`config.mk`:
```
export PLATFORM = ihp-sg13g2
export DESIGN_NAME = counter_updown_mod
export DESIGN_NICKNAME = d
export VERILOG_FILES = /design/src/rtl/counter_pkg.sv /design/src/rtl/counter_next.sv /design/src/rtl/counter_updown_mod.sv
export SDC_FILE = /design/constraint.sdc
export NUM_CORES = 1
export LEC_CHECK = 0
export BUFFER_PORTS_ARGS = -buffer_cell sg13g2_buf_2
export CAP_MARGIN = 15
export CORE_AREA = 24 24 87 90
export DETAILED_ROUTE_END_ITERATION = 10
export DIE_AREA = 0 0 111 114
export GPL_TIMING_DRIVEN = 0
export PLACE_DENSITY = 0.56
export SYNTH_ARGS = -nofsm -noshare
export SYNTH_HDL_FRONTEND = slang
export SYNTH_HIERARCHICAL = 1
export SYNTH_SLANG_ARGS = --single-unit
```
`constraint.sdc`:
```
create_clock -name clk -period 1.5 [get_ports clk]
set_input_delay 0.075 -clock clk [delete_from_list [all_inputs] [get_ports clk]]
set_output_delay 0.075 -clock clk [all_outputs]
set_load 0.005 [all_outputs]
```
`src/rtl/counter_pkg.sv`:
```
// counter_pkg
// Shared constants and helpers for the up/down modulus counter.
//   DIR_UP / DIR_DOWN    : encodings of the dir input
//   MODE_WRAP / MODE_SAT : encodings of the sat input
//   clamp()              : min(value, limit), used by the load path and by the
//                          runtime-max handling in the next-state logic
package counter_pkg;

    localparam logic DIR_UP    = 1'b1;
    localparam logic DIR_DOWN  = 1'b0;
    localparam logic MODE_WRAP = 1'b0;
    localparam logic MODE_SAT  = 1'b1;

    // Widest counter the helper supports; callers zero-extend into it and
    // truncate the result back to their own WIDTH.
    localparam int CNT_MAX_W = 32;

    function automatic logic [CNT_MAX_W-1:0] clamp(
        input logic [CNT_MAX_W-1:0] value,
        input logic [CNT_MAX_W-1:0] limit
    );
        return (value > limit) ? limit : value;
    endfunction

endpackage

```
`src/rtl/counter_next.sv`:
```
// counter_next
// Combinational next-count logic for counter_updown_mod.
// Ports:
//   q        in  WIDTH  current count
//   dir      in  1      1 = up, 0 = down
//   sat      in  1      1 = saturate at boundary, 0 = wrap
//   max_val  in  WIDTH  terminal value (range 0..max_val)
//   q_next   out WIDTH  count to load if an enabled count happens this edge
//   boundary out 1      current count sits on the terminal value for dir
module counter_next
    import counter_pkg::*;
#(
    parameter int WIDTH = 4
) (
    input  logic [WIDTH-1:0] q,
    input  logic             dir,
    input  logic             sat,
    input  logic [WIDTH-1:0] max_val,
    output logic [WIDTH-1:0] q_next,
    output logic             boundary
);

    logic [WIDTH-1:0] q_clamped;

    // Pulls q back into range if max_val was lowered below it at runtime.
    assign q_clamped = WIDTH'(clamp(CNT_MAX_W'(q), CNT_MAX_W'(max_val)));

    always_comb begin
        q_next   = q;
        boundary = 1'b0;
        if (dir == DIR_UP) begin
            // ">=" rather than "==" so a count stranded above a lowered
            // max_val still terminates instead of running to 2**WIDTH-1.
            boundary = (q >= max_val);
            if (boundary) begin
                q_next = (sat == MODE_SAT) ? q_clamped : '0;
            end else begin
                q_next = q + WIDTH'(1);
            end
        end else begin
            boundary = (q == '0);
            if (boundary) begin
                q_next = (sat == MODE_SAT) ? q : max_val;
            end else begin
                q_next = q - WIDTH'(1);
            end
        end
    end

endmodule

```
`src/rtl/counter_updown_mod.sv`:
```
// counter_updown_mod
// General-purpose up/down counter with runtime modulus, parallel load,
// wrap/saturate mode, registered terminal-count pulse and sticky overflow.
// Ports:
//   clk      in  1      rising-edge clock
//   clr      in  1      asynchronous active-high reset
//   ce       in  1      count enable
//   load     in  1      synchronous load strobe (beats ce)
//   d        in  WIDTH  load value, clamped to max_val
//   dir      in  1      1 = up, 0 = down
//   max_val  in  WIDTH  terminal value
//   sat      in  1      1 = saturate, 0 = wrap
//   ovf_clr  in  1      synchronous clear of ovf
//   q        out WIDTH  current count
//   tc       out 1      one-cycle pulse after each boundary event
//   ovf      out 1      sticky, set by a boundary event in saturate mode
module counter_updown_mod
    import counter_pkg::*;
#(
    parameter int               WIDTH     = 4,
    parameter logic [WIDTH-1:0] RESET_VAL = '0
) (
    input  logic             clk,
    input  logic             clr,
    input  logic             ce,
    input  logic             load,
    input  logic [WIDTH-1:0] d,
    input  logic             dir,
    input  logic [WIDTH-1:0] max_val,
    input  logic             sat,
    input  logic             ovf_clr,
    output logic [WIDTH-1:0] q,
    output logic             tc,
    output logic             ovf
);

    logic [WIDTH-1:0] q_next;
    logic [WIDTH-1:0] q_load;
    logic             boundary;
    logic             count_evt;
    logic             bnd_evt;
    logic             ovf_set;

    counter_next #(
        .WIDTH(WIDTH)
    ) u_next (
        .q       (q),
        .dir     (dir),
        .sat     (sat),
        .max_val (max_val),
        .q_next  (q_next),
        .boundary(boundary)
    );

    assign q_load    = WIDTH'(clamp(CNT_MAX_W'(d), CNT_MAX_W'(max_val)));
    assign count_evt = ce & ~load;
    assign bnd_evt   = count_evt & boundary;
    assign ovf_set   = bnd_evt & (sat == MODE_SAT);

    always_ff @(posedge clk or posedge clr) begin
        if (clr) begin
            q   <= RESET_VAL;
            tc  <= 1'b0;
            ovf <= 1'b0;
        end else begin
            if (load) begin
                q <= q_load;
            end else if (ce) begin
                q <= q_next;
            end
            tc  <= bnd_evt;
            // Set has priority over a same-edge clear; load leaves ovf alone.
            ovf <= ovf_set | (ovf & ~ovf_clr);
        end
    end

endmodule

```
==> metrics.md <==
| Metric | Value |
|---|---|
| Core Area | `0.003803 mm²` |
| Final worst slack | `0.09446 ns` |
| Hold_sp | `load` |
| Worst Hold Depth | `2` |
| Post-synthesis cell type count | `28` |
| R2R depth | `9` |
| Max-fanout violation count | `0` |
| CP cell instances | `buf_8 > nand2b_1 > a221oi_1 > or4_1 > mux2_1 > a21oi_2 > mux2_1 > nand2_1 > o21ai_1` |
| Worst R2R Start | `q[0]$_DFFE_PP0P_` |
| Arrival time at the worst endpoint | `1.41 ns` |
| Final Hold Fails | `0` |
| Final core occ | `0.4375` |
| Placed inst area | `0.001506 mm²` |
| Setup Crit Path Kind | `flip-flop to flip-flop` |
| Power per cell area | `344.6 mW/mm²` |
| Final setup vio count | `0` |
| Slew HR | `0.9197` |
| CTS sink count | `6` |
| CP Buf/Inv Count | `1` |
| Hold path endpoint | `q[3]$_DFFE_PP0P_` |
| MaxCap Viol Count | `0` |
| Antenna Nets Post-Route | `0` |
| First DRT Iteration DRCs | `61` |
| Metal2 wire length | `1858 µm` |
| Final slew viol count | `0` |
| HP Class | `input pin to flip-flop` |
| Flops & latches, synth | `6` |
| CP Max Fanout | `4` |
| Global-route usage over all layers | `0.03730` |
| Well-Tap Cells | `0` |
| Initial antenna violation count | `0` |
| Area share of the largest cell type after synthesis | `0.2308` |
| Die height | `114 µm` |
| Net count reported at finish | `163` |
| Routed WL per cell | `23.50 µm` |
| Crit path time final | `1.406 ns` |
| Peak supply drop | `6913 µV` |
| Worst Tran Pin Value | `0.2014 ns` |
| Cell family with most CP delay | `compound AO/OA/AOI/OAI gates` |
| Starting Density | `0.3349` |
| Share of layout cells above drive strength 1 | `0.2397` |
| ANT cells | `0` |
| Top-count cell post-synth | `o21ai_1` |
| DR vias | `885` |
| Syn_area_per_cell | `11.90 µm²` |
| Routed WL | `3431 µm` |
| Metal4 wire len | `52 µm` |
| Max Buffers Root-to-Sink | `2` |
| CP Launch Type | `flip-flop` |
| Number of fillers in the final layout | `259` |
| Rows | `16` |
| Status | `finished clean` |
| Aggregate global routing overflow | `0` |
| Register area share after synthesis | `0.2308` |
| Dpl hpwl | `2753 µm` |
| WL Metal3 | `1520 µm` |
| Period Utilization, post-route | `0.9370` |
| Worst-Skew Late Latency | `0.14 ns` |
| Multi-input gate area | `929.0 µm²` |
| Most area-hungry cell type in the Yosys netlist | `dfrbpq_1` |
| CTS H-tree lvls | `1` |
| Critical path's largest stage delay | `0.23 ns` |
| Pin count of the biggest net entering global routing | `9` |
| Die Width | `111 µm` |
| Critical Path Sink Type | `flip-flop` |
| First-pass GRT wire length | `5414 µm` |
| Residual DRC | `0` |
| Gate Count Post-Synth | `107` |
| Synth area leaders | `dfrbpq_1 23%, o21ai_1 9.3%, nand2b_1 8.5%` |
| Worst slack, placed | `-0.09421 ns` |
| Ports | `21` |
| CTS tree | `done` |
| Cell mode on critical path | `mux2_1` |
| Die area | `0.01265 mm²` |
| Reg2Reg Capture Point | `q[2]$_DFFE_PP0P_` |
| Area grow syn2layout | `30.63%` |
| Inserted Clock Buffers | `3` |
| TritonRoute pass-1 iters | `4` |
| Maximum clock rate | `0.7115 GHz` |
| Syn_nets | `122` |
| Yosys warning count | `4` |
| CTS root buf | `buf_2` |
| Slowest cell on the critical path | `a221oi_1` |
| CTS hold repair buffers | `0` |
| Vias in the first global route | `880` |
| Synth Flop Type | `dfrbpq_1` |
| Via density | `6.062` |
| Leakage | `138.6 nW` |
| Register Area | `299.4 µm²` |
| Setup Skew | `0.0001979 ns` |
| R2R setup slack | `0.09 ns` |
| Clk slew on worst S/H paths | `0.04 ns` |
| Post-synth top cells | `13 x o21ai_1, 12 x nand2b_1, 11 x nor2_1, 10 x inv_1, 7 x a21oi_1` |
| CP required | `1.51 ns` |
| Number of port buffers | `20` |
| GP Congestion | `0.5116` |
| Cell Area, Synth | `0.001274 mm²` |
| Non-Filler Cell Area, Final | `0.001664 mm²` |
[worst max path at each step]
| stage | end | start | cells past startpoint | slack (ns) |
|---|---|---|---|---|
| detailed placement | q[0]$_DFFE_PP0P_ | q[1]$_DFFE_PP0P_ | 10 | -0.09 |
| finish | q[2]$_DFFE_PP0P_ | q[0]$_DFFE_PP0P_ | 9 | 0.09 |
| global placement | q[0]$_DFFE_PP0P_ | q[3]$_DFFE_PP0P_ | 8 | 0.03 |
| floorplan | q[1]$_DFFE_PP0P_ | q[0]$_DFFE_PP0P_ | 7 | 0.25 |
| CTS | q[2]$_DFFE_PP0P_ | q[0]$_DFFE_PP0P_ | 9 | 0.04 |
| global route | q[0]$_DFFE_PP0P_ | q[1]$_DFFE_PP0P_ | 9 | -0.005 |
[sequential cells by signal (all words and copies together) (netlist names)]
name and flops:
tc 1, q 4, ovf 1
[cells by family (layout without fill, tap and decap cells)]
family / Yosys count / after routing / synth area share
buf+inv: 11 / 50 / 0.04844
compound gates: 34 / 34 / 0.2891
flops: 6 / 6 / 0.2308
mux: 3 / 3 / 0.04274
simple gates: 52 / 52 / 0.3775
xor+xnor: 1 / 1 / 0.01140
[layout make-up]
cell class	instances	share of cell area
inverters	10	0.03272
repair buffers	36	0.2083
multi-input cells	90	0.5583
plain buffers	1	0.004362
clock buffers	3	0.01636
flip-flops and latches	6	0.1799
[where the power goes]
group | switching, mW | internal [mW]
registers | 0.0119 | 0.240
clock network | 0.0326 | 0.0392
logic | 0.119 | 0.130
[worst reg2reg max path: cells and delay by family, from the launching register on]
| kind | cells | stage delay, ns |
|---|---|---|
| DFF | 1 | 0.20 |
| buffers and inverters | 1 | 0.08 |
| muxes | 2 | 0.30 |
| and+or+nand+nor | 3 | 0.34 |
| AOI/OAI and AO/OA | 3 | 0.36 |
[layout by cell type (no fill, tap or decap), types with 6 or more instances in the layout]
cell	n
buf_2	23
nand2_1	6
inv_1	10
o21ai_1	13
nand2b_1	12
a221oi_1	6
nor2b_1	6
buf_1	14
nor2_1	11
a21oi_1	7
[per-layer routing]
layer   vias up  part of all wire  global-route usage
Metal5        -                 0                   0
Metal4        0             0.015                   0
Metal3       10              0.44             0.05655
Metal2      411              0.54             0.09834
Metal1      464                 -                   -
[what timing repair did]
item / in CTS / in global routing
setup endpoints to repair: 4 / 3
pin swaps: 2 / 7
setup buffers: 0 / 10
gates resized for setup: 5 / 8
cloned: 0 / 0
[through the flow]
step	TNS, ns	hold slack (ns)	instances	power [mW]
finish	0	0.1008	146	0.5734
global route	-0.005458	0.1069	146	0.6116
detailed placement	-0.1448	0.2536	134	0.4610
global placement	0	0.2584	127	0.4484
floorplan	0	0.1561	107	0.3837
CTS	0	0.1025	136	0.5395
Note: power is estimated with default switching activity, not from simulation.
